Note: the PDK is modified. The flow below ran on ASAP7 with modified .lib files, in which the cells' delays, pin capacitances and power were randomly rescaled. The results are therefore not those of the original ASAP7. The other PDK files (.lef, .gds, wire RC) are unchanged.

File: src/rtl/bus_reg_responder_pkg.sv
// ----------------------------------------------------------------------------
// proc_pkg
// Shared definitions for the bus register responder slice:
//   - data / register-index widths and register count
//   - width of the write-commit counter
//   - reset value for the register bank
//   - handshake FSM state encoding (IDLE=00, CAPTURE=01, COMMIT=10)
// ----------------------------------------------------------------------------
package proc_pkg;

    localparam int DATA_W   = 8;
    localparam int NUM_REGS = 4;
    localparam int ADDR_W   = $clog2(NUM_REGS);
    localparam int CNT_W    = 8;

    localparam logic [7:0] REG_RST_VAL = 8'h00;

    typedef enum logic [1:0] {
        IDLE    = 2'b00,
        CAPTURE = 2'b01,
        COMMIT  = 2'b10
    } state_e;

endpackage : proc_pkg

File: src/rtl/bus_reg_responder_if.sv
// ----------------------------------------------------------------------------
// bus_reg_responder_if
// Groups the datapath write bus, the ALU read ports and the commit status of
// the bus register responder.
//   master : datapath / ALU side (drives bus_data, bus_valid, in_toggle,
//            out_toggle_a/b; observes bus_ready, rd_data_a/b, commit_pulse,
//            last_addr, wr_count)
//   slave  : the responder itself (the reverse directions)
// ----------------------------------------------------------------------------
interface bus_reg_responder_if #(
    parameter int DATA_W = proc_pkg::DATA_W,
    parameter int ADDR_W = proc_pkg::ADDR_W,
    parameter int CNT_W  = proc_pkg::CNT_W
);

    // Write bus
    logic [DATA_W-1:0] bus_data;
    logic              bus_valid;
    logic              bus_ready;
    logic [ADDR_W-1:0] in_toggle;

    // Read ports
    logic [ADDR_W-1:0] out_toggle_a;
    logic [ADDR_W-1:0] out_toggle_b;
    logic [DATA_W-1:0] rd_data_a;
    logic [DATA_W-1:0] rd_data_b;

    // Commit status
    logic              commit_pulse;
    logic [ADDR_W-1:0] last_addr;
    logic [CNT_W-1:0]  wr_count;

    modport master (
        output bus_data, bus_valid, in_toggle, out_toggle_a, out_toggle_b,
        input  bus_ready, rd_data_a, rd_data_b, commit_pulse, last_addr, wr_count
    );

    modport slave (
        input  bus_data, bus_valid, in_toggle, out_toggle_a, out_toggle_b,
        output bus_ready, rd_data_a, rd_data_b, commit_pulse, last_addr, wr_count
    );

endinterface : bus_reg_responder_if

File: src/rtl/bus_reg_responder_bank.sv
// ----------------------------------------------------------------------------
// reg_bank4
// NUM_REGS x DATA_W register storage with one synchronous write port and two
// combinational read ports. Reads return the stored value only: a read of the
// entry being written shows the old contents until after the write edge.
//   clk, rst          : clock, synchronous active-high reset (clears storage)
//   we, waddr, wdata  : write enable, write index, write data
//   raddr_a, rdata_a  : read port A
//   raddr_b, rdata_b  : read port B
// ----------------------------------------------------------------------------
module reg_bank4 #(
    parameter int DATA_W   = proc_pkg::DATA_W,
    parameter int NUM_REGS = proc_pkg::NUM_REGS,
    parameter int ADDR_W   = $clog2(NUM_REGS)
) (
    input  logic              clk,
    input  logic              rst,
    input  logic              we,
    input  logic [ADDR_W-1:0] waddr,
    input  logic [DATA_W-1:0] wdata,
    input  logic [ADDR_W-1:0] raddr_a,
    output logic [DATA_W-1:0] rdata_a,
    input  logic [ADDR_W-1:0] raddr_b,
    output logic [DATA_W-1:0] rdata_b
);

    import proc_pkg::*;

    logic [DATA_W-1:0] mem_q [NUM_REGS];
    logic [DATA_W-1:0] mem_d [NUM_REGS];

    // NOTE: every variable written here gets its full default first, so no
    // path leaves it unassigned and no latch is inferred.
    always_comb begin
        mem_d = mem_q;
        if (we) begin
            mem_d[waddr] = wdata;
        end
    end

    // NOTE: the register contents must read 0x00 after reset, so this array is
    // reset like ordinary flops instead of being left as an unreset RAM.
    always_ff @(posedge clk) begin
        if (rst) begin
            for (int i = 0; i < NUM_REGS; i++) begin
                // NOTE: state updates use <= so every flop samples pre-edge
                // values regardless of statement order.
                mem_q[i] <= DATA_W'(REG_RST_VAL);
            end
        end else begin
            mem_q <= mem_d;
        end
    end

    assign rdata_a = mem_q[raddr_a];
    assign rdata_b = mem_q[raddr_b];

endmodule : reg_bank4

File: src/rtl/bus_reg_responder.sv
// ----------------------------------------------------------------------------
// bus_reg_responder
// Receiving end of the processor data bus. A byte accepted in IDLE is held for
// one CAPTURE cycle and written into the register bank at the end of COMMIT,
// so writes become visible two edges after acceptance and the bus accepts at
// most one byte every three cycles.
//   clk          : system clock, rising edge
//   rst          : synchronous, active-high reset (aborts any transfer)
//   bus (slave)  : bus_data/bus_valid/bus_ready/in_toggle write handshake,
//                  out_toggle_a/b -> rd_data_a/b read ports,
//                  commit_pulse, last_addr, wr_count commit status
// ----------------------------------------------------------------------------
module bus_reg_responder #(
    parameter int DATA_W   = proc_pkg::DATA_W,
    parameter int NUM_REGS = proc_pkg::NUM_REGS,
    parameter int CNT_W    = proc_pkg::CNT_W
) (
    input  logic                 clk,
    input  logic                 rst,
    bus_reg_responder_if.slave   bus
);

    import proc_pkg::*;

    localparam int AW = $clog2(NUM_REGS);

    state_e            state_q, state_d;
    logic [DATA_W-1:0] hold_data_q, hold_data_d;
    logic [AW-1:0]     hold_addr_q, hold_addr_d;
    logic              commit_pulse_q, commit_pulse_d;
    logic [AW-1:0]     last_addr_q, last_addr_d;
    logic [CNT_W-1:0]  wr_count_q, wr_count_d;

    logic              bank_we;
    logic [DATA_W-1:0] rd_a, rd_b;

    // ------------------------------------------------------------------
    // Handshake FSM next-state and status computation
    // ------------------------------------------------------------------
    always_comb begin
        state_d        = state_q;
        hold_data_d    = hold_data_q;
        hold_addr_d    = hold_addr_q;
        commit_pulse_d = 1'b0;
        last_addr_d    = last_addr_q;
        wr_count_d     = wr_count_q;

        unique case (state_q)
            IDLE: begin
                // bus_ready is high in IDLE, so bus_valid alone means a transfer.
                if (bus.bus_valid) begin
                    hold_data_d = bus.bus_data;
                    hold_addr_d = bus.in_toggle;
                    state_d     = CAPTURE;
                end
            end
            CAPTURE: begin
                // Incoming bus_valid/in_toggle are deliberately ignored here.
                state_d = COMMIT;
            end
            COMMIT: begin
                commit_pulse_d = 1'b1;
                last_addr_d    = hold_addr_q;
                wr_count_d     = wr_count_q + CNT_W'(1);  // wraps silently
                state_d        = IDLE;
            end
            default: begin
                state_d = IDLE;
            end
        endcase
    end

    // ------------------------------------------------------------------
    // FSM state, hold registers and registered status outputs
    // ------------------------------------------------------------------
    always_ff @(posedge clk) begin
        if (rst) begin
            state_q        <= IDLE;
            hold_data_q    <= '0;
            hold_addr_q    <= '0;
            commit_pulse_q <= 1'b0;
            last_addr_q    <= '0;
            wr_count_q     <= '0;
        end else begin
            state_q        <= state_d;
            hold_data_q    <= hold_data_d;
            hold_addr_q    <= hold_addr_d;
            commit_pulse_q <= commit_pulse_d;
            last_addr_q    <= last_addr_d;
            wr_count_q     <= wr_count_d;
        end
    end

    // The bank write shares the COMMIT edge with the status update; reset
    // has priority inside the bank, so a COMMIT cut short by rst never lands.
    assign bank_we = (state_q == COMMIT);

    reg_bank4 #(
        .DATA_W   (DATA_W),
        .NUM_REGS (NUM_REGS),
        .ADDR_W   (AW)
    ) u_bank (
        .clk     (clk),
        .rst     (rst),
        .we      (bank_we),
        .waddr   (hold_addr_q),
        .wdata   (hold_data_q),
        .raddr_a (bus.out_toggle_a),
        .rdata_a (rd_a),
        .raddr_b (bus.out_toggle_b),
        .rdata_b (rd_b)
    );

    // ------------------------------------------------------------------
    // Outputs
    // ------------------------------------------------------------------
    assign bus.bus_ready    = (state_q == IDLE);
    assign bus.rd_data_a    = rd_a;
    assign bus.rd_data_b    = rd_b;
    assign bus.commit_pulse = commit_pulse_q;
    assign bus.last_addr    = last_addr_q;
    assign bus.wr_count     = wr_count_q;

endmodule : bus_reg_responder

File: src/flat_wrapper.sv
// flat-port wrapper written by rule: the top's interface ports become plain ports
module bus_reg_responder_flat import proc_pkg::*;
#(
    parameter int DATA_W   = proc_pkg::DATA_W,
    parameter int NUM_REGS = proc_pkg::NUM_REGS,
    parameter int CNT_W    = proc_pkg::CNT_W
)
  (clk, rst, bus_bus_data, bus_bus_valid, bus_in_toggle, bus_out_toggle_a, bus_out_toggle_b, bus_bus_ready, bus_rd_data_a, bus_rd_data_b, bus_commit_pulse, bus_last_addr, bus_wr_count);
  bus_reg_responder_if #(.DATA_W(DATA_W), .CNT_W(CNT_W)) bus_i ();
  input  logic clk;
  input  logic rst;
  input wire logic [$bits(bus_i.bus_data)-1:0] bus_bus_data;
  input wire logic [$bits(bus_i.bus_valid)-1:0] bus_bus_valid;
  input wire logic [$bits(bus_i.in_toggle)-1:0] bus_in_toggle;
  input wire logic [$bits(bus_i.out_toggle_a)-1:0] bus_out_toggle_a;
  input wire logic [$bits(bus_i.out_toggle_b)-1:0] bus_out_toggle_b;
  output wire logic [$bits(bus_i.bus_ready)-1:0] bus_bus_ready;
  output wire logic [$bits(bus_i.rd_data_a)-1:0] bus_rd_data_a;
  output wire logic [$bits(bus_i.rd_data_b)-1:0] bus_rd_data_b;
  output wire logic [$bits(bus_i.commit_pulse)-1:0] bus_commit_pulse;
  output wire logic [$bits(bus_i.last_addr)-1:0] bus_last_addr;
  output wire logic [$bits(bus_i.wr_count)-1:0] bus_wr_count;
  assign bus_i.bus_data = bus_bus_data;
  assign bus_i.bus_valid = bus_bus_valid;
  assign bus_i.in_toggle = bus_in_toggle;
  assign bus_i.out_toggle_a = bus_out_toggle_a;
  assign bus_i.out_toggle_b = bus_out_toggle_b;
  assign bus_bus_ready = bus_i.bus_ready;
  assign bus_rd_data_a = bus_i.rd_data_a;
  assign bus_rd_data_b = bus_i.rd_data_b;
  assign bus_commit_pulse = bus_i.commit_pulse;
  assign bus_last_addr = bus_i.last_addr;
  assign bus_wr_count = bus_i.wr_count;
  bus_reg_responder #(.DATA_W(DATA_W), .NUM_REGS(NUM_REGS), .CNT_W(CNT_W)) u_core (.clk(clk), .rst(rst), .bus(bus_i));
endmodule
File: config.mk
export PLATFORM = asap7
export DESIGN_NAME = bus_reg_responder_flat
export DESIGN_NICKNAME = d
export VERILOG_FILES = /design/src/rtl/bus_reg_responder_pkg.sv /design/src/rtl/bus_reg_responder_if.sv /design/src/rtl/bus_reg_responder_bank.sv /design/src/rtl/bus_reg_responder.sv /design/src/flat_wrapper.sv
export SDC_FILE = /design/constraint.sdc
export NUM_CORES = 1
export LEC_CHECK = 0
export ABC_AREA = 1
export BC_NLDM_LIB_FILES = /design/modified/asap7sc7p5t_AO_RVT_FF_nldm_211120.lib /design/modified/asap7sc7p5t_INVBUF_RVT_FF_nldm_220122.lib /design/modified/asap7sc7p5t_OA_RVT_FF_nldm_211120.lib /design/modified/asap7sc7p5t_SIMPLE_RVT_FF_nldm_211120.lib /design/modified/asap7sc7p5t_SEQ_RVT_FF_nldm_220123.lib
export BUFFER_PORTS_ARGS = -buffer_cell BUFx2_ASAP7_75t_R
export CORE_ASPECT_RATIO = 0.5
export CORE_MARGIN = 1
export CORE_UTILIZATION = 53
export CORNER = BC
export DETAILED_ROUTE_END_ITERATION = 10
export PLACE_DENSITY = 0.85
export SLEW_MARGIN = 20
export SYNTH_ARGS = -nofsm -noshare
export SYNTH_HDL_FRONTEND = slang
export SYNTH_HIERARCHICAL = 1
export SYNTH_MINIMUM_KEEP_SIZE = 0
export SYNTH_SLANG_ARGS = --single-unit
export TNS_END_PERCENT = 10
File: constraint.sdc
# times in ps, capacitances in fF
create_clock -name clk -period 133 [get_ports clk]
set_clock_uncertainty 15 [all_clocks]
set_input_delay 26.6 -clock clk [delete_from_list [all_inputs] [get_ports clk]]
set_output_delay 26.6 -clock clk [all_outputs]
set_load 1 [all_outputs]
File: asap7_excerpts/config.mk
# From asap7/config.mk (excerpt)
# A value set with ?= is a default, which the design's own settings replace.
export DONT_USE_CELLS          = *x1p*_ASAP7* *xp*_ASAP7*
export DONT_USE_CELLS          += SDF* ICG*
export IO_PLACER_H             ?= M4
export IO_PLACER_V             ?= M5
export MIN_ROUTING_LAYER       ?= M2
export MIN_CLK_ROUTING_LAYER   ?= M4
export MAX_ROUTING_LAYER       ?= M7
File: asap7_excerpts/tech.lef
# From asap7/lef/asap7_tech_1x_201209.lef (excerpt)
LAYER M1
  TYPE ROUTING ;
  DIRECTION VERTICAL ;
  PITCH 0.036 ;
  WIDTH 0.018 ;
END M1
LAYER M2
  TYPE ROUTING ;
  DIRECTION HORIZONTAL ;
  WIDTH 0.018 ;
  PITCH 0.045 0.036 ;
END M2
LAYER M3
  TYPE ROUTING ;
  DIRECTION VERTICAL ;
  PITCH 0.036 ;
  WIDTH 0.018 ;
END M3
LAYER M4
  TYPE ROUTING ;
  DIRECTION HORIZONTAL ;
  PITCH 0.048 ;
  WIDTH 0.024 ;
END M4
LAYER M5
  TYPE ROUTING ;
  DIRECTION VERTICAL ;
  PITCH 0.048 ;
  WIDTH 0.024 ;
END M5
LAYER M6
  TYPE ROUTING ;
  DIRECTION HORIZONTAL ;
  PITCH 0.064 ;
  WIDTH 0.032 ;
END M6
LAYER M7
  TYPE ROUTING ;
  DIRECTION VERTICAL ;
  PITCH 0.064 ;
  WIDTH 0.032 ;
  TYPE ROUTING ;
  DIRECTION VERTICAL ;
END M7
# From asap7/lef/asap7sc7p5t_28_R_1x_220121a.lef (excerpt)
SITE asap7sc7p5t
  CLASS CORE ;
  SIZE 0.054 BY 0.270 ;
END asap7sc7p5t
File: asap7_excerpts/setRC.tcl
# From asap7/setRC.tcl (excerpt)
# Resistance in kohm and capacitance in fF, per um of wire. Final timing uses extracted values instead.
set_layer_rc -layer M2 -resistance 4.62311E-02 -capacitance 1.84542E-01
set_layer_rc -layer M3 -resistance 3.63251E-02 -capacitance 1.53955E-01
set_layer_rc -layer M4 -resistance 2.03083E-02 -capacitance 1.89434E-01
set_layer_rc -layer M5 -resistance 1.93005E-02 -capacitance 1.71593E-01
set_layer_rc -layer M6 -resistance 1.18619E-02 -capacitance 1.76146E-01
set_layer_rc -layer M7 -resistance 1.25311E-02 -capacitance 1.47030E-01
set_wire_rc -signal -resistance 3.23151E-02 -capacitance 1.73323E-01
set_wire_rc -clock -resistance 5.13971E-02 -capacitance 1.44549E-01
File: asap7_excerpts/modified/cells.lib
/* modified .lib: these are not the original PDK's values */
/* Excerpt of the modified library that the flow read. It holds, for a selection of cell families,
   the type with the most total area after synthesis of the first run. Some cells of the worst setup
   path after synthesis of the first run are included. Some of that path's arcs have their delay
   table, with only the index points near the path's slews and loads. The other tables are samples,
   cut to their first index points. Units and nominal conditions, the same in each file, are given
   once. Other cells, attributes and tables are omitted. */
/* /design/modified/asap7sc7p5t_AO_RVT_FF_nldm_211120.lib (modified) */
library (asap7sc7p5t_AO_RVT_FF_nldm_211120) {
  delay_model : table_lookup;
  capacitive_load_unit (1,ff);
  leakage_power_unit : "1pW";
  time_unit : "1ps";
  voltage_unit : "1V";
  nom_voltage : 0.77;
  lu_table_template (delay_template_7x7_x1) {
    variable_1 : input_net_transition;
    variable_2 : total_output_net_capacitance;
  }
  cell (AOI21x1_ASAP7_75t_R) {
    area : 0.11664;
    leakage_power () {
      value : 141.387;
    }
    pin (Y) {
      direction : output;
      function : "(!A1 * !B) + (!A2 * !B)";
      timing () {
        related_pin : "A1";
        timing_sense : negative_unate;
        timing_type : combinational;
        cell_rise (delay_template_7x7_x1) {
          index_1 ("5, 10, 20");
          index_2 ("0.36, 0.72");
          values ( \
            "3.75993, 4.41275", \
            "4.35226, 5.078", \
            "5.16267, 5.99832" \
          );
        }
      }
    }
    pin (A1) {
      direction : input;
      capacitance : 1.26459;
    }
    pin (A2) {
      direction : input;
      capacitance : 1.11157;
    }
    pin (B) {
      direction : input;
      capacitance : 1.26645;
    }
  }
}
/* /design/modified/asap7sc7p5t_INVBUF_RVT_FF_nldm_220122.lib (modified) */
library (asap7sc7p5t_INVBUF_RVT_FF_nldm_211120) {
  lu_table_template (delay_template_7x7_x1) {
    variable_1 : input_net_transition;
    variable_2 : total_output_net_capacitance;
  }
  cell (BUFx2_ASAP7_75t_R) {
    area : 0.0729;
    leakage_power () {
      value : 122.64;
    }
    pin (Y) {
      direction : output;
      function : "A";
      timing () {
        related_pin : "A";
        timing_sense : positive_unate;
        timing_type : combinational;
        cell_rise (delay_template_7x7_x1) {
          index_1 ("5, 10, 20");
          index_2 ("1.44, 2.88, 5.76");
          values ( \
            "6.54483, 7.72436, 9.81592", \
            "7.33125, 8.50777, 10.6006", \
            "8.72493, 9.8941, 11.9816" \
          );
        }
      }
    }
    pin (A) {
      direction : input;
      capacitance : 0.779007;
    }
  }
  cell (INVx1_ASAP7_75t_R) {
    area : 0.04374;
    leakage_power () {
      value : 32.9424;
    }
    pin (Y) {
      direction : output;
      function : "!A";
    }
    pin (A) {
      direction : input;
      capacitance : 0.854645;
    }
  }
  cell (INVx2_ASAP7_75t_R) {
    area : 0.05832;
    pin (Y) {
      direction : output;
      function : "!A";
      timing () {
        related_pin : "A";
        timing_sense : negative_unate;
        timing_type : combinational;
        cell_rise (delay_template_7x7_x1) {
          index_1 ("20, 40");
          index_2 ("2.88, 5.76, 11.52, 23.04");
          values ( \
            "7.7714, 10.9288, 16.1935, 26.5963", \
            "10.3163, 14.6005, 20.9369, 31.5362" \
          );
        }
      }
    }
    pin (A) {
      direction : input;
      capacitance : 1.65056;
    }
  }
}
/* /design/modified/asap7sc7p5t_OA_RVT_FF_nldm_211120.lib (modified) */
library (asap7sc7p5t_OA_RVT_FF_nldm_211120) {
  lu_table_template (delay_template_7x7_x1) {
    variable_1 : input_net_transition;
    variable_2 : total_output_net_capacitance;
  }
  power_lut_template (power_template_7x7_x1) {
    variable_1 : input_transition_time;
    variable_2 : total_output_net_capacitance;
  }
  cell (OA21x2_ASAP7_75t_R) {
    area : 0.10206;
    leakage_power () {
      value : 125.497;
    }
    pin (Y) {
      direction : output;
      function : "(A1 * B) + (A2 * B)";
      timing () {
        related_pin : "A1";
        timing_sense : positive_unate;
        timing_type : combinational;
        cell_rise (delay_template_7x7_x1) {
          index_1 ("5, 10");
          index_2 ("1.44, 2.88");
          values ( \
            "10.0993, 11.7333", \
            "11.0429, 12.6774" \
          );
        }
      }
      internal_power () {
        related_pin : "B";
        when : "(!A1 * A2)";
        rise_power (power_template_7x7_x1) {
          index_1 ("5, 10, 20");
          index_2 ("1.44, 2.88");
          values ( \
            "0.238788, 0.249839", \
            "0.232299, 0.242617", \
            "0.227069, 0.234452" \
          );
        }
      }
    }
    pin (A1) {
      direction : input;
      capacitance : 0.636908;
    }
    pin (A2) {
      direction : input;
      capacitance : 0.667945;
    }
    pin (B) {
      direction : input;
      capacitance : 0.655411;
    }
  }
}
/* /design/modified/asap7sc7p5t_SIMPLE_RVT_FF_nldm_211120.lib (modified) */
library (asap7sc7p5t_SIMPLE_RVT_FF_nldm_250407) {
  lu_table_template (delay_template_7x7) {
    variable_1 : input_net_transition;
    variable_2 : total_output_net_capacitance;
  }
  power_lut_template (power_template_7x7) {
    variable_1 : input_transition_time;
    variable_2 : total_output_net_capacitance;
  }
  cell (AND3x1_ASAP7_75t_R) {
    area : 0.08748;
    cell_leakage_power : 112.199;
    leakage_power () {
      value : 112.199;
    }
    pin (Y) {
      direction : output;
      function : "(A * B * C)";
      timing () {
        related_pin : "A";
        timing_sense : positive_unate;
        timing_type : combinational;
        cell_rise (delay_template_7x7) {
          index_1 ("5, 10");
          index_2 ("0.72, 1.44, 2.88");
          values ( \
            "14.1103, 16.4036, 20.3195", \
            "15.2352, 17.5157, 21.4255" \
          );
        }
      }
    }
    pin (A) {
      direction : input;
      capacitance : 0.712121;
    }
    pin (B) {
      direction : input;
      capacitance : 0.667567;
    }
    pin (C) {
      direction : input;
      capacitance : 0.703505;
    }
  }
  cell (NAND2x2_ASAP7_75t_R) {
    area : 0.1458;
    cell_leakage_power : 211.768;
    leakage_power () {
      value : 211.768;
    }
    pin (Y) {
      direction : output;
      function : "(!A) + (!B)";
      timing () {
        related_pin : "B";
        timing_sense : negative_unate;
        timing_type : combinational;
        cell_rise (delay_template_7x7) {
          index_1 ("10, 20, 40");
          index_2 ("11.52, 23.04");
          values ( \
            "15.5048, 26.3992", \
            "17.9133, 28.8364", \
            "22.7942, 33.7703" \
          );
        }
      }
    }
    pin (A) {
      direction : input;
      capacitance : 3.08566;
    }
    pin (B) {
      direction : input;
      capacitance : 3.26599;
    }
  }
  cell (NOR2x1_ASAP7_75t_R) {
    area : 0.08748;
    cell_leakage_power : 97.2505;
    leakage_power () {
      value : 97.2505;
    }
    pin (Y) {
      direction : output;
      function : "(!A * !B)";
      timing () {
        related_pin : "B";
        timing_sense : negative_unate;
        timing_type : combinational;
        cell_rise (delay_template_7x7) {
          index_1 ("5, 10, 20");
          index_2 ("0.72, 1.44");
          values ( \
            "3.76302, 4.99929", \
            "4.63097, 5.94096", \
            "5.74481, 7.49857" \
          );
        }
      }
      internal_power () {
        related_pin : "B";
        rise_power (power_template_7x7) {
          index_1 ("5, 10");
          index_2 ("0.72, 1.44, 2.88");
          values ( \
            "0.897477, 0.918217, 0.934899", \
            "0.874417, 0.891617, 0.914284" \
          );
        }
      }
    }
    pin (A) {
      direction : input;
      capacitance : 1.44896;
    }
    pin (B) {
      direction : input;
      capacitance : 1.46857;
    }
  }
  cell (NOR2x2_ASAP7_75t_R) {
    area : 0.1458;
    pin (Y) {
      direction : output;
      function : "(!A * !B)";
      timing () {
        related_pin : "A";
        timing_sense : negative_unate;
        timing_type : combinational;
        cell_fall (delay_template_7x7) {
          index_1 ("10, 20, 40");
          index_2 ("11.52, 23.04, 46.08");
          values ( \
            "12.9491, 21.4458, 38.3578", \
            "14.9597, 23.4661, 40.4097", \
            "18.8941, 27.5415, 44.475" \
          );
        }
      }
      timing () {
        related_pin : "B";
        timing_sense : negative_unate;
        timing_type : combinational;
        cell_fall (delay_template_7x7) {
          index_1 ("5, 10, 20, 40");
          index_2 ("5.76, 11.52, 23.04, 46.08");
          values ( \
            "7.05134, 11.3263, 19.7973, 36.6797", \
            "8.00843, 12.3134, 20.8041, 37.7007", \
            "9.92048, 14.2878, 22.8075, 39.7279", \
            "12.6837, 18.0959, 26.8481, 43.8045" \
          );
        }
      }
    }
    pin (A) {
      direction : input;
      capacitance : 2.80405;
    }
    pin (B) {
      direction : input;
      capacitance : 2.96135;
    }
  }
}
/* /design/modified/asap7sc7p5t_SEQ_RVT_FF_nldm_220123.lib (modified) */
library (asap7sc7p5t_SEQ_RVT_FF_nldm_220123) {
  lu_table_template (delay_template_7x7) {
    variable_1 : input_net_transition;
    variable_2 : total_output_net_capacitance;
  }
  power_lut_template (passive_power_template_7x1) {
    variable_1 : input_transition_time;
  }
  cell (DFFHQNx1_ASAP7_75t_R) {
    area : 0.2916;
    leakage_power () {
      value : 152.205;
    }
    pin (QN) {
      direction : output;
      function : "IQN";
      timing () {
        related_pin : "CLK";
        timing_sense : non_unate;
        timing_type : rising_edge;
        cell_rise (delay_template_7x7) {
          index_1 ("5, 10");
          index_2 ("2.88, 5.76");
          values ( \
            "41.2569, 50.1", \
            "42.75, 51.613" \
          );
        }
      }
    }
    pin (CLK) {
      direction : input;
      capacitance : 0.767355;
      internal_power () {
        when : "(!D * !QN)";
        fall_power (passive_power_template_7x1) {
          index_1 ("5, 10");
          values ( \
            "1.09491, 1.08607" \
          );
        }
      }
    }
    pin (D) {
      direction : input;
      capacitance : 0.913384;
    }
    ff (IQN,IQNN) {
      clocked_on : "CLK";
      next_state : "!D";
    }
  }
}
The following results are with the modified .lib, not the original.
==> Word-level counts from Yosys, hierarchy flattened <==
Cells that the tools add are included.
{ "word_totals": {"regBits": 55, "input_bits": 17, "elab_cells": 36} }
{ "classes": {"n_addsub": 1, "order_cmp": 4, "eq_ne": 3, "n_mux": 12, "n_bitwise": 3, "reduce_logical": 3} }
{ "ops": {"columns": ["cell", "n"], "rows": [
  ["$mux W8", 5],
  ["$bmux W8 S2", 2],
  ["$bwmux W32", 1],
  ["$demux W8 S2", 1],
  ["$ge A3 B3 Y1 const B", 3],
  ["$not A2 Y3", 3],
  ["$add A8 B1 Y8 const B", 1],
  ["$pmux W2 S2", 1],
  ["$lt A3 B1 Y1 const B", 1],
  ["$eq A2 B1 Y1 const B", 1],
  ["$eq A2 B2 Y1 const B", 1],
  ["$logic_not A2 Y1", 1],
  ["$mux W2", 1],
  ["$ne A2 B2 Y1 const B", 1],
  ["$reduce_and A2 Y1", 1],
  ["$logic_and A1 B1 Y1", 1],
  ["$mux W1", 1]
]} }

==> Logic depth before layout (Yosys ltp) <==
Gate-level depths: netlist of the first run.
{ "depth": {"word_depth": 6, "ltp_mapped": 7, "ltp_nobuf": 7} }

==> Hierarchy <==
The synthesis of the first run kept the hierarchy.
{ "by_module_without_submodules": {"columns": ["module", "instances", "cells_per_inst", "area_per_inst_um2"], "rows": [
  ["reg_bank4", 1, 266, 32.061],
  ["bus_reg_responder", 1, 111, 14.361]
]} }

==> Worst setup path before layout of the first run <==
No wires, ideal clock.
{ "synth_path": {"path_type": "register -> register", "from": "register u_core.state_q[1]", "to": "register u_core/u_bank/mem_q[24] (netlist name)", "arrival_time_ps": 120.8, "required_ps": 103.4, "slack_ps": -17.3, "stages_incl_launch_ff": 7, "n_path_buf": 0, "period_less_slack_ps": 150.3, "path_cell_list": "DFFHQNx1 -> NOR2x2 -> INVx2 -> NOR2x2 -> NAND2x2 -> NOR2x1 -> NOR2x1"} }
{ "synth_via": {"elab_chain_cells": 1} }
{ "synth_rtl": {"columns": ["element", "line_no", "rtl"], "rows": [
  ["start: declaration", "bus_reg_responder.sv:27", "state_e state_q, state_d;"],
  ["start signal: assignment", "bus_reg_responder.sv:85", "state_q <= state_d;"],
  ["$eq A2 B2 Y1", "bus_reg_responder.sv:96", "assign bank_we = (state_q == COMMIT);"],
  ["named net u_core.bank_we", "bus_reg_responder.sv:34", "logic bank_we;"],
  ["end signal: indexed assignment", "bus_reg_responder_bank.sv:48", "mem_q[i] <= DATA_W'(REG_RST_VAL);"],
  ["end signal: assignment", "bus_reg_responder_bank.sv:51", "mem_q <= mem_d;"],
  ["end: declaration", "bus_reg_responder_bank.sv:29", "logic [DATA_W-1:0] mem_q [NUM_REGS];"]
]} }
The timed path passes the listed nets, and every way through them passes these cells.
A chain may end at the register's enable or synchronous reset.

==> Worst setup path in the final report of the first run <==
{ "layout_path": {"from": "register u_core/u_bank/mem_q[12] (netlist name)", "to": "output port bus_rd_data_a[4]"} }
{ "layout_via": {"elab_chain_cells": 3} }
{ "layout_rtl": {"columns": ["element", "line_no", "rtl"], "rows": [
  ["$bmux W8 S2", "bus_reg_responder_bank.sv:55", "assign rdata_a = mem_q[raddr_a];"],
  ["$mux W8 (implied by the code) (2 in a row)", "bus_reg_responder_bank.sv:55", null],
  ["end: declaration", "flat_wrapper.sv:18", "output wire logic [$bits(bus_i.rd_data_a)-1:0] bus_rd_data_a;"]
]} }
Every way passes these cells. The select of a mux whose other input is x is not followed.

==> The excerpt's cells in the synthesized netlist of the first run <==
{ "synth_cells_by_type": {"columns": ["cell_type", "n", "total_area_um2"], "rows": [
  ["DFFHQNx1", 55, 16.038],
  ["OA21x2", 61, 6.226],
  ["NOR2x1", 58, 5.074],
  ["AOI21x1", 26, 3.033],
  ["INVx1", 68, 2.974],
  ["NOR2x2", 6, 0.875],
  ["BUFx2", 10, 0.729],
  ["NAND2x2", 3, 0.437],
  ["AND3x1", 2, 0.175],
  ["INVx2", 1, 0.058],
  ["other types (12)", 87, 10.804],
  ["all cells", 377, 46.423]
]} }

==> Worst setup path after synthesis of the first run, arc by arc <==
No wires, ideal clock.
{ "synth_launch": {"path_type": "register -> register", "launch_clock_arrival_ps": 0.0} }
{ "synth_path_arcs": {"columns": ["cell_type", "pins", "edge_in_out", "input_slew_ps", "fanout", "load_cap_fF", "arc_delay_ps", "out_arrival_ps"], "rows": [
  ["DFFHQNx1", "CLK -> QN", "rise -> rise", 0.0, 3, 4.03, 43.3, 43.3],
  ["NOR2x2", "A -> Y", "rise -> fall", 31.4, 9, 13.39, 18.6, 61.9],
  ["INVx2", "A -> Y", "fall -> rise", 25.8, 3, 6.78, 13.0, 74.9],
  ["NOR2x2", "B -> Y", "rise -> fall", 17.4, 9, 12.16, 14.2, 89.1],
  ["NAND2x2", "B -> Y", "fall -> rise", 21.8, 8, 11.75, 18.6, 107.7],
  ["NOR2x1", "B -> Y", "rise -> fall", 28.6, 1, 1.47, 8.1, 115.8],
  ["NOR2x1", "B -> Y", "fall -> rise", 10.2, 1, 0.91, 5.0, 120.8]
]} }
{ "synth_capture": {"arrival_time_ps": 120.8, "required_ps": 103.4, "slack_ps": -17.3} }

The following results are with the modified .lib, not the original.
==> summary.md, run 1 <==
| Metric | Value |
|---|---|
| Sw frac | 0.250 |
| # diodes | 0 |
| Failing checks | setup timing |
| Worst Path Arrival | 103 ps |
| CP Capture Type | output port |
| Starting density of the core | 0.544 |
| Vias/cell | 6.35 |
| Sequential share of power | 0.516 |
| Max Cap Violations | 0 |
| Worst Slack Setup Final | -11.6 ps |
| Synthesis-to-layout area growth | 18.3% |
| Buffers on Ports | 44 |
| Syn Nets | 394 |
| Die Span Y | 8.62 um |
| Routed Antenna Nets | 0 |
| DP Cell Count | 477 |
| Peak supply drop | 11.0 mV |
| Actual slew at the worst max-slew pin | 38.0 ps |
| Sequential share of the synthesized area | 0.345 |
| Power density over the cells | 34,600 mW/mm2 |
| M4 wire len | 84 um |
| RSZ-0062 raised after global routing | true |
| Root buffer cell | BUFx4 |
| Synth warn | 34 |
| CTS Buffer Depth | 2 |
| Congestion Overflow GR | 0 |
| Predominant post-synthesis flop cell | DFFHQNx1 |
| Final period util | 1.09 |
| Crit path kind | reg2out |
| Clock Latency Late Sink | 25 ps |
| Most numerous cell in the Yosys netlist | INVx1 |
| Largest net degree at the start of global routing | 25 |
| CTS clock-pin slew for the worst setup and hold paths | 15 ps |
| Top cells by area, synth | DFFHQNx1 (35%), OA21x2 (13%), NOR2x1 (11%) |
| Post-DP HPWL | 622 um |
| Status | finished with violations |
| CTS tree | done |
| Final net count | 473 |
| Synth Area per Inst | 0.123 um2 |
| Share of layout cells above drive strength 1 | 0.383 |
| Iteration-0 DRC Markers | 64 |
| Sw power | 0.475 mW |
| Remaining DRCs | 0 |
| Yosys reg bits | 55 |
| GRT Total Usage | 0.0756 |
| Setup TNS | -162 ps |
| Max Clk Rate | 6910 MHz |
| CP required | 91 ps |
| Crit-path max FO | 3 |
| Fin. max-slew vios | 0 |
| Via count | 3,209 |
| Synth area leader | DFFHQNx1 |
| # clock sinks | 55 |
| Pint | 1.43 mW |
| Fin crit period | 145 ps |
| Placement Setup Slack | -2.08 ps |
| Post-route insts no fill | 505 |
| Routability cong. | 0.537 |
| DR WL/cell | 1.57 um |
| Htree depth | 2 |
| Vias in the first global route | 2,947 |
| Top post-synthesis cells by count | INVx1 (68), OA21x2 (61), NOR2x1 (58) |
| Max transition margin | 0.881 |
| Gate power share | 0.198 |
| Mapped Area | 46.4 um2 |
| I/O pin total | 45 |
| First-pass GRT wire length | 1310 um |
| Leakage power | 43.2 nW |
| FP Rows | 24 |
| Min-delay worst type | in2reg |
| First-pass iteration count of the detailed router | 2 |
| Hold Vio Cnt, Final | 0 |
| Area fraction of the dominant cell type after synthesis | 0.345 |
| Synth unique cells | 22 |
| Critical path startpoint category | register |
| Ys async rst share | 0 |
| CTS buffer count | 5 |
| Core Box Area | 85.4 um2 |
| WL M2 | 361 um |
| Die width | 15.2 um |
| Final hold slack | 0.168 ps |
| M3 routed wirelength | 334 um |
| Share of power burned in the clock network | 0.285 |
| Total Wirelength | 794 um |
| Post-synthesis cell count | 377 |
| # setup viols final | 18 |
| Die area | 131 um2 |
## final cells by class
type	instances	area, um2
multi-input combinational	234	25.7
timing repair buffer	89	7.68
sequential	55	16.1
inverter	71	3.22
tap	48	1.40
clock inverter	2	0.219
clock buffer	6	0.627
fill	447	30.5
## kinds of logic after synthesis
| logic type | count (synthesis) | synth area share |
|---|---|---|
| and+or+nand+nor | 94 | 0.223 |
| buffers and inverters | 88 | 0.101 |
| DFF | 55 | 0.345 |
| AOI/OAI and AO/OA | 140 | 0.331 |
## sequential cells by signal, indices dropped and copies added, names as in the netlist
register                 cells
u_core/u_bank/mem_q         32
u_core/bus.wr_count          8
u_core/hold_data_q           8
u_core/bus.last_addr         2
u_core/hold_addr_q           2
u_core/state_q               2
u_core/bus.commit_pulse      1
## worst paths after layout
check                                from  slack, ps  depth (start not counted)                 endpoint
hold / removal              bus_bus_valid        0.2                          4        u_core/state_q[0]
setup reg to reg        u_core/state_q[0]          3                          7  u_core/u_bank/mem_q[28]
setup / recovery  u_core/u_bank/mem_q[12]        -12                          4         bus_rd_data_a[4]
hold reg to reg   u_core/u_bank/mem_q[13]         26                          4  u_core/u_bank/mem_q[13]
## power by group through the flow
stage | Sequential, mW | Clock (mW) | Combinational [mW]
after floorplan | 1.02 | 0 | 0.262
after global placement | 1.02 | 0 | 0.344
after detailed placement | 1.02 | 0 | 0.346
after CTS | 0.984 | 0.546 | 0.370
after global routing | 0.982 | 0.561 | 0.388
final | 0.982 | 0.543 | 0.377
## layer usage
metal | vias to the layer above | global-route usage | part of all wire
M3 | 135 | 0.133 | 0.42
M5 | 0 | 0.0156 | 0.018
M2 | 1682 | 0.192 | 0.45
M4 | 20 | 0.0291 | 0.11
M7 | - | 0 | 0
M6 | 0 | 0 | 0
M1 | 1372 | - | -
## per-stage QoR
step	area (um2)	utilization	total power [mW]
CTS	54.3	0.636	1.90
finish	54.9	0.643	1.90
global route	54.9	0.643	1.93
floorplan	46.4	-	1.28
global placement	52.2	0.611	1.36
detailed placement	52.2	0.611	1.36
## worst max-delay path, stage by stage (launching register included)
cell and delay [ps]:
DFFHQNx1 45, OA21x2 12, OA21x2 10, NOR2x1 4, BUFx3 6
## cells in the final DEF, fill, tap and decap left out
master and instances:
AND2x2 1, AND3x1 2, AO21x1 18, AO21x2 1
AOI211x1 8, AOI21x1 26, BUFx2 37, BUFx3 44
BUFx4 5, BUFx4f 2, BUFx6f 7, DFFHQNx1 54
DFFHQNx2 1, INVx1 66, INVx2 2, INVx3 3
INVx5 1, INVx6 1, NAND2x1 2, NAND2x2 3
NAND3x1 1, NOR2x1 58, NOR2x2 6, NOR3x1 21
OA21x2 61, OAI21x1 26
## repair_timing
item                                   4_1_cts  5_1_grt
resized for setup                           13        9
setup endpoints to repair                   18       31
endpoints found under the hold margin       21        0
pin swaps                                   15       10
hold buffers                                11        0
setup buffers                                4        5
Note: power is estimated with default switching activity, not from simulation.
==> run 2, diff against run 1 <==
--- a/config.mk
+++ b/config.mk
@@ -10,10 +10,11 @@
 export BUFFER_PORTS_ARGS = -buffer_cell BUFx2_ASAP7_75t_R
 export CORE_ASPECT_RATIO = 0.5
 export CORE_MARGIN = 1
-export CORE_UTILIZATION = 53
+export CORE_UTILIZATION = 59
 export CORNER = BC
 export DETAILED_ROUTE_END_ITERATION = 10
-export PLACE_DENSITY = 0.85
+export GPL_TIMING_DRIVEN = 0
+export PLACE_DENSITY = 0.89
 export SLEW_MARGIN = 20
 export SYNTH_ARGS = -nofsm -noshare
 export SYNTH_HDL_FRONTEND = slang
==> constraint.sdc (replaced) <==
# times in ps, capacitances in fF
create_clock -name clk -period 160 [get_ports clk]
set_clock_uncertainty 15 [all_clocks]
set_input_delay 32 -clock clk [delete_from_list [all_inputs] [get_ports clk]]
set_output_delay 32 -clock clk [all_outputs]
set_load 1 [all_outputs]
The following results are with the modified .lib, not the original.
==> summary.md, run 2 (synthesized netlist as in run 1, its figures left out) <==
| Metric | Value |
|---|---|
| Max reg flops | 32 |
| Reg2reg end | u_core/u_bank/mem_q[2] |
| Hold Vio Cnt, Final | 0 |
| Core Box Area | 74.1 um2 |
| Root buffer cell | BUFx4 |
| Worst Path Arrival | 161 ps |
| Share of layout cells above drive strength 1 | 0.341 |
| # clock sinks | 55 |
| # setup viols final | 0 |
| Hold Path Stages | 3 |
| GRT Total Usage | 0.0887 |
| Top Metal Used | M5 |
| Placement Setup Slack | -0.203 ps |
| Vias in the first global route | 3,089 |
| Worst hold endpoint | u_core/u_bank/mem_q[14] |
| CP required | 162 ps |
| Max transition margin | 0.826 |
| RSZ-0062 raised after global routing | false |
| Routed Antenna Nets | 0 |
| CTS Buffer Depth | 2 |
| Setup TNS | 0 ps |
| Max Cap Violations | 0 |
| Htree depth | 2 |
| Peak supply drop | 16.8 mV |
| Fin crit period | 158 ps |
| Hold Path Origin | rst |
| Leakage power | 37.8 nW |
| CTS buffer count | 5 |
| Max Clk Rate | 6310 MHz |
| Total Wirelength | 839 um |
| R2R Path Start | u_core/state_q[1] |
| Routability cong. | 0.535 |
| Slowest cell delay on critical path | 48 ps |
| M4 wire len | 77 um |
| Congestion Overflow GR | 0 |
| Die area | 120 um2 |
| CP bufs+invs | 1 |
| Iteration-0 DRC Markers | 70 |
| Final net count | 447 |
| Post-route insts no fill | 475 |
| Via count | 3,248 |
| Highest-count cells in the layout ignoring fill and taps | INVx1 (68), OA21x2 (61), NOR2x1 (58) |
| DR WL/cell | 1.77 um |
| Power density over the cells | 29,500 mW/mm2 |
| Remaining DRCs | 0 |
| Min-delay worst type | in2reg |
| Crit path kind | reg2reg |
| I/O pin total | 45 |
| Largest net degree at the start of global routing | 17 |
| R2r setup slk | 2 ps |
| Final period util | 0.990 |
| Reg2Reg Depth | 5 |
| Starting density of the core | 0.627 |
| Die width | 14.5 um |
| Clock Latency Late Sink | 25 ps |
| Dpl cell area | 50.8 um2 |
| Post-DP HPWL | 686 um |
| Top reg by flops | u_core/u_bank/mem_q |
| CTS tree | done |
| M3 routed wirelength | 389 um |
| Critical path startpoint category | register |
| First-pass GRT wire length | 1390 um |
| First-pass iteration count of the detailed router | 3 |
| Worst Slack Setup Final | 1.60 ps |
| Worst-path cell chain | NOR2x2 -> NAND2x2 -> BUFx4f -> NOR3x1 -> NOR2x1 |
| Buffers on Ports | 43 |
| CTS clock-pin slew for the worst setup and hold paths | 17 ps |
| # diodes | 0 |
| WL M2 | 356 um |
| FP Rows | 22 |
| Actual slew at the worst max-slew pin | 55.7 ps |
| Synthesis-to-layout area growth | 11.9% |
| Final Cell Area | 51.9 um2 |
| Die Span Y | 8.27 um |
| Vias/cell | 6.84 |
| Cell family with most CP delay | simple AND/OR/NAND/NOR gates |
| Crit-path max FO | 10 |
| Slowest cell on crit path | DFFHQNx2 |
| Commonest non-fill, non-tap cell in the layout | INVx1 |
| Fin. max-slew vios | 0 |
| CP Capture Type | register |
| DP Cell Count | 464 |
| Status | finished clean |
## run 2: cell type report
| class | count | area [um2] |
|---|---|---|
| inverters | 71 | 3.18 |
| plain buffers | 17 | 1.49 |
| fillers | 402 | 22.1 |
| clock inverters | 2 | 0.160 |
| clock buffers | 6 | 0.627 |
| well taps | 44 | 1.28 |
| flip-flops and latches | 55 | 16.1 |
| multi-input cells | 234 | 25.7 |
| repair buffers | 46 | 3.44 |
## run 2: layer usage
layer	vias to the layer above	track usage
M7	-	0
M6	0	0
M5	0	0.0187
M4	20	0.0265
M3	166	0.172
M2	1742	0.213
M1	1320	-
## run 2: worst min-delay path: cells and delay by family
| family | cells | cell delay, ps |
|---|---|---|
| buf+inv | 2 | 15 |
| compound gates | 1 | 6 |
## run 2: worst max-delay path by stage
stage                            startpoint                       to  cells past startpoint
after CTS                 u_core/state_q[1]  u_core/u_bank/mem_q[31]                      6
after floorplan           u_core/state_q[1]  u_core/u_bank/mem_q[24]                      6
after global routing      u_core/state_q[1]   u_core/u_bank/mem_q[2]                      5
final                     u_core/state_q[1]   u_core/u_bank/mem_q[2]                      5
after detailed placement  u_core/state_q[1]  u_core/u_bank/mem_q[31]                      6
after global placement    u_core/state_q[1]  u_core/u_bank/mem_q[30]                      6
## run 2: timing repair
item / in CTS / in global routing
endpoints found under the hold margin: 11 / 0
setup buffers: 0 / 2
resized for setup: 0 / 1
setup endpoints to repair: 0 / 17
hold buffers: 1 / 0
## run 2: metrics by stage
step | total power, mW | util | hold slack, ps
6_report | 1.53 | 0.701 | 1.10
5_1_grt | 1.56 | 0.701 | 1.61
4_1_cts | 1.53 | 0.698 | 2.21
3_5_place_dp | 1.12 | 0.686 | 22.9
3_3_place_gp | 1.12 | 0.686 | 22.7
2_1_floorplan | 1.06 | - | 21.0
## run 2: where the power goes
| group | leakage (nW) | internal, mW | switching, mW |
|---|---|---|---|
| clock | 0.774 | 0.204 | 0.229 |
| combinational | 27.8 | 0.137 | 0.145 |
| sequential | 9.15 | 0.810 | 0.00752 |
==> run 3, diff against run 2 <==
--- a/config.mk
+++ b/config.mk
@@ -5,12 +5,11 @@
 export SDC_FILE = /design/constraint.sdc
 export NUM_CORES = 1
 export LEC_CHECK = 0
-export ABC_AREA = 1
 export BC_NLDM_LIB_FILES = /design/modified/asap7sc7p5t_AO_RVT_FF_nldm_211120.lib /design/modified/asap7sc7p5t_INVBUF_RVT_FF_nldm_220122.lib /design/modified/asap7sc7p5t_OA_RVT_FF_nldm_211120.lib /design/modified/asap7sc7p5t_SIMPLE_RVT_FF_nldm_211120.lib /design/modified/asap7sc7p5t_SEQ_RVT_FF_nldm_220123.lib
 export BUFFER_PORTS_ARGS = -buffer_cell BUFx2_ASAP7_75t_R
 export CORE_ASPECT_RATIO = 0.5
 export CORE_MARGIN = 1
-export CORE_UTILIZATION = 59
+export CORE_UTILIZATION = 58
 export CORNER = BC
 export DETAILED_ROUTE_END_ITERATION = 10
 export GPL_TIMING_DRIVEN = 0
The following results are with the modified .lib, not the original.
==> summary.md, run 3 <==
| Metric | Value |
|---|---|
| Reg2Reg Depth | 4 |
| Setup TNS | 0 ps |
| Post-route insts no fill | 455 |
| Crit-path max FO | 3 |
| Status | finished clean |
| Peak supply drop | 11.7 mV |
| Total Wirelength | 878 um |
| Top Metal Used | M5 |
| GRT Total Usage | 0.0943 |
| M3 routed wirelength | 389 um |
| Root buffer cell | BUFx4 |
| M4 wire len | 124 um |
| Final Total Pwr | 1.47 mW |
| Syn Nets | 363 |
| Vias/cell | 7.56 |
| Final Cell Area | 48.4 um2 |
| CP Capture Type | output port |
| # clock sinks | 55 |
| Slowest cell delay on critical path | 50 ps |
| Buffers on Ports | 42 |
| Dpl cell area | 46.1 um2 |
| Synth unique cells | 30 |
| # diodes | 0 |
| Clock Latency Late Sink | 24 ps |
| Power density over the cells | 30,500 mW/mm2 |
| Synth warn | 34 |
| Post-DP HPWL | 670 um |
| CTS tree | done |
| Mapped Area | 41.8 um2 |
| Max reg flops | 32 |
| FF/Latch Area | 16.2 um2 |
| Leakage power | 42.2 nW |
| Top cells by area, synth | DFFHQNx1 (38%), OA211x2 (15%), AO21x1 (12%) |
| Remaining DRCs | 0 |
| Starting density of the core | 0.617 |
| Top reg by flops | u_core/u_bank/mem_q |
| First-pass iteration count of the detailed router | 4 |
| Via count | 3,441 |
| Predominant post-synthesis flop cell | DFFHQNx1 |
| Min-delay worst type | in2reg |
| Area fraction of the dominant cell type after synthesis | 0.384 |
| Hold Path Stages | 2 |
| Htree depth | 2 |
| Sequential share of the synthesized area | 0.384 |
| Final core utilization | 0.715 |
| Fin crit period | 159 ps |
| CTS buffer count | 5 |
| Slowest cell on crit path | DFFHQNx2 |
| CTS clock-pin slew for the worst setup and hold paths | 15 ps |
| Die area | 112 um2 |
| CP required | 113 ps |
| Die Span Y | 8.00 um |
| DR WL/cell | 1.93 um |
| Post-synthesis cell count | 346 |
| Crit path kind | reg2out |
| FP Rows | 21 |
| Die width | 14.0 um |
| Worst Path Arrival | 112 ps |
| RSZ-0062 raised after global routing | true |
| Share of layout cells above drive strength 1 | 0.409 |
| Synth Area per Inst | 0.121 um2 |
| Commonest non-fill, non-tap cell in the layout | BUFx2 |
| Iteration-0 DRC Markers | 139 |
| Routability cong. | 0.569 |
| Hold Vio Cnt, Final | 0 |
| Final period util | 0.994 |
| Actual slew at the worst max-slew pin | 51.9 ps |
| Multi-input gate area | 21.3 um2 |
| WL M2 | 350 um |
| Final net count | 429 |
| Ys async rst share | 0 |
| Synthesis-to-layout area growth | 15.8% |
| Synth area leader | DFFHQNx1 |
| Core Box Area | 67.7 um2 |
| First-pass GRT wire length | 1420 um |
| Layout fillers | 331 |
| Fin. max-slew vios | 0 |
| Critical path startpoint category | register |
| DP Cell Count | 430 |
| I/O pin total | 45 |
| Max Cap Violations | 0 |
| # setup viols final | 0 |
| Vias in the first global route | 2,969 |
| Worst-path cell chain | NAND2x1 -> OA211x2 -> AO21x1 -> BUFx2 |
| Routed Antenna Nets | 0 |
| Max Clk Rate | 6290 MHz |
| Top post-synthesis cells by count | AO21x1 (55), DFFHQNx1 (55), INVx1 (53) |
| Highest-count cells in the layout ignoring fill and taps | BUFx2 (66), AO21x1 (55), OA211x2 (52) |
| Largest net degree at the start of global routing | 17 |
| CTS Buffer Depth | 2 |
| Yosys reg bits | 55 |
| Congestion Overflow GR | 0 |
| Max transition margin | 0.838 |
-- run 3: cell types whose count changed after synthesis, sizes merged, moves of 24 or more --
cell	change
OAI21	-25
NAND2	+24
NOR2	-37
OA21	-59
AO21	+37
OA211	+52
AOI21	-26
-- run 3: cells by family after synthesis --
kind of cell / synth area share
AND/OR/NAND/NOR: 0.236
AO/OA/AOI/OAI: 0.275
buffers and inverters: 0.106
flip-flops: 0.384
-- run 3: critical path, delay by kind of cell (launching register included) --
| family | cells | cell delay, ps |
|---|---|---|
| DFF | 1 | 50 |
| AOI/OAI and AO/OA | 2 | 26 |
| buffers and inverters | 1 | 7 |
| and+or+nand+nor | 1 | 6 |
-- run 3: cell type report --
class,instances,area share
Multi-Input combinational cell,214,0.440
Sequential cell,55,0.335
Timing Repair Buffer,59,0.0913
Inverter,55,0.0515
Buffer,22,0.0410
Tap cell,42,0.0253
Clock buffer,6,0.0121
Clock inverter,2,0.00362
-- run 3: path summary, 6_finish.rpt --
path,start,to,slack [ps]
min,bus_bus_data[7],u_core/hold_data_q[7],0.8
min reg2reg,u_core/u_bank/mem_q[28],u_core/u_bank/mem_q[28],28
max reg2reg,u_core/bus.wr_count[1],u_core/bus.wr_count[7],2
max,u_core/u_bank/mem_q[15],bus_rd_data_b[7],0.9
-- run 3: where the power goes --
group	total [mW]	switching (mW)	internal [mW]
sequential	0.817	0.00763	0.810
clock	0.418	0.227	0.192
combinational	0.239	0.110	0.128
-- run 3: metrics by stage --
stage | setup WS, ps | hold WS, ps
final | 0.896 | 0.820
after global routing | -1.48 | 0.451
after CTS | 0.0669 | 0.0592
after detailed placement | -10.5 | 27.2
after global placement | -9.38 | 27.1
after floorplan | 0.340 | 18.9
-- run 3: what timing repair did --
item / 4_1_cts / 5_1_grt
gates resized for setup: 6 / 7
hold buffers: 0 / 9
hold endpoints to repair: 0 / 9
pin swaps: 1 / 3
setup buffers: 6 / 2
setup endpoints to repair: 43 / 40
-- run 3: metal layers --
layer,global-route usage,vias up
M6,0,0
M2,0.241,1783
M4,0.0272,17
M5,0.0182,0
M7,0,-
M3,0.175,309
M1,-,1332
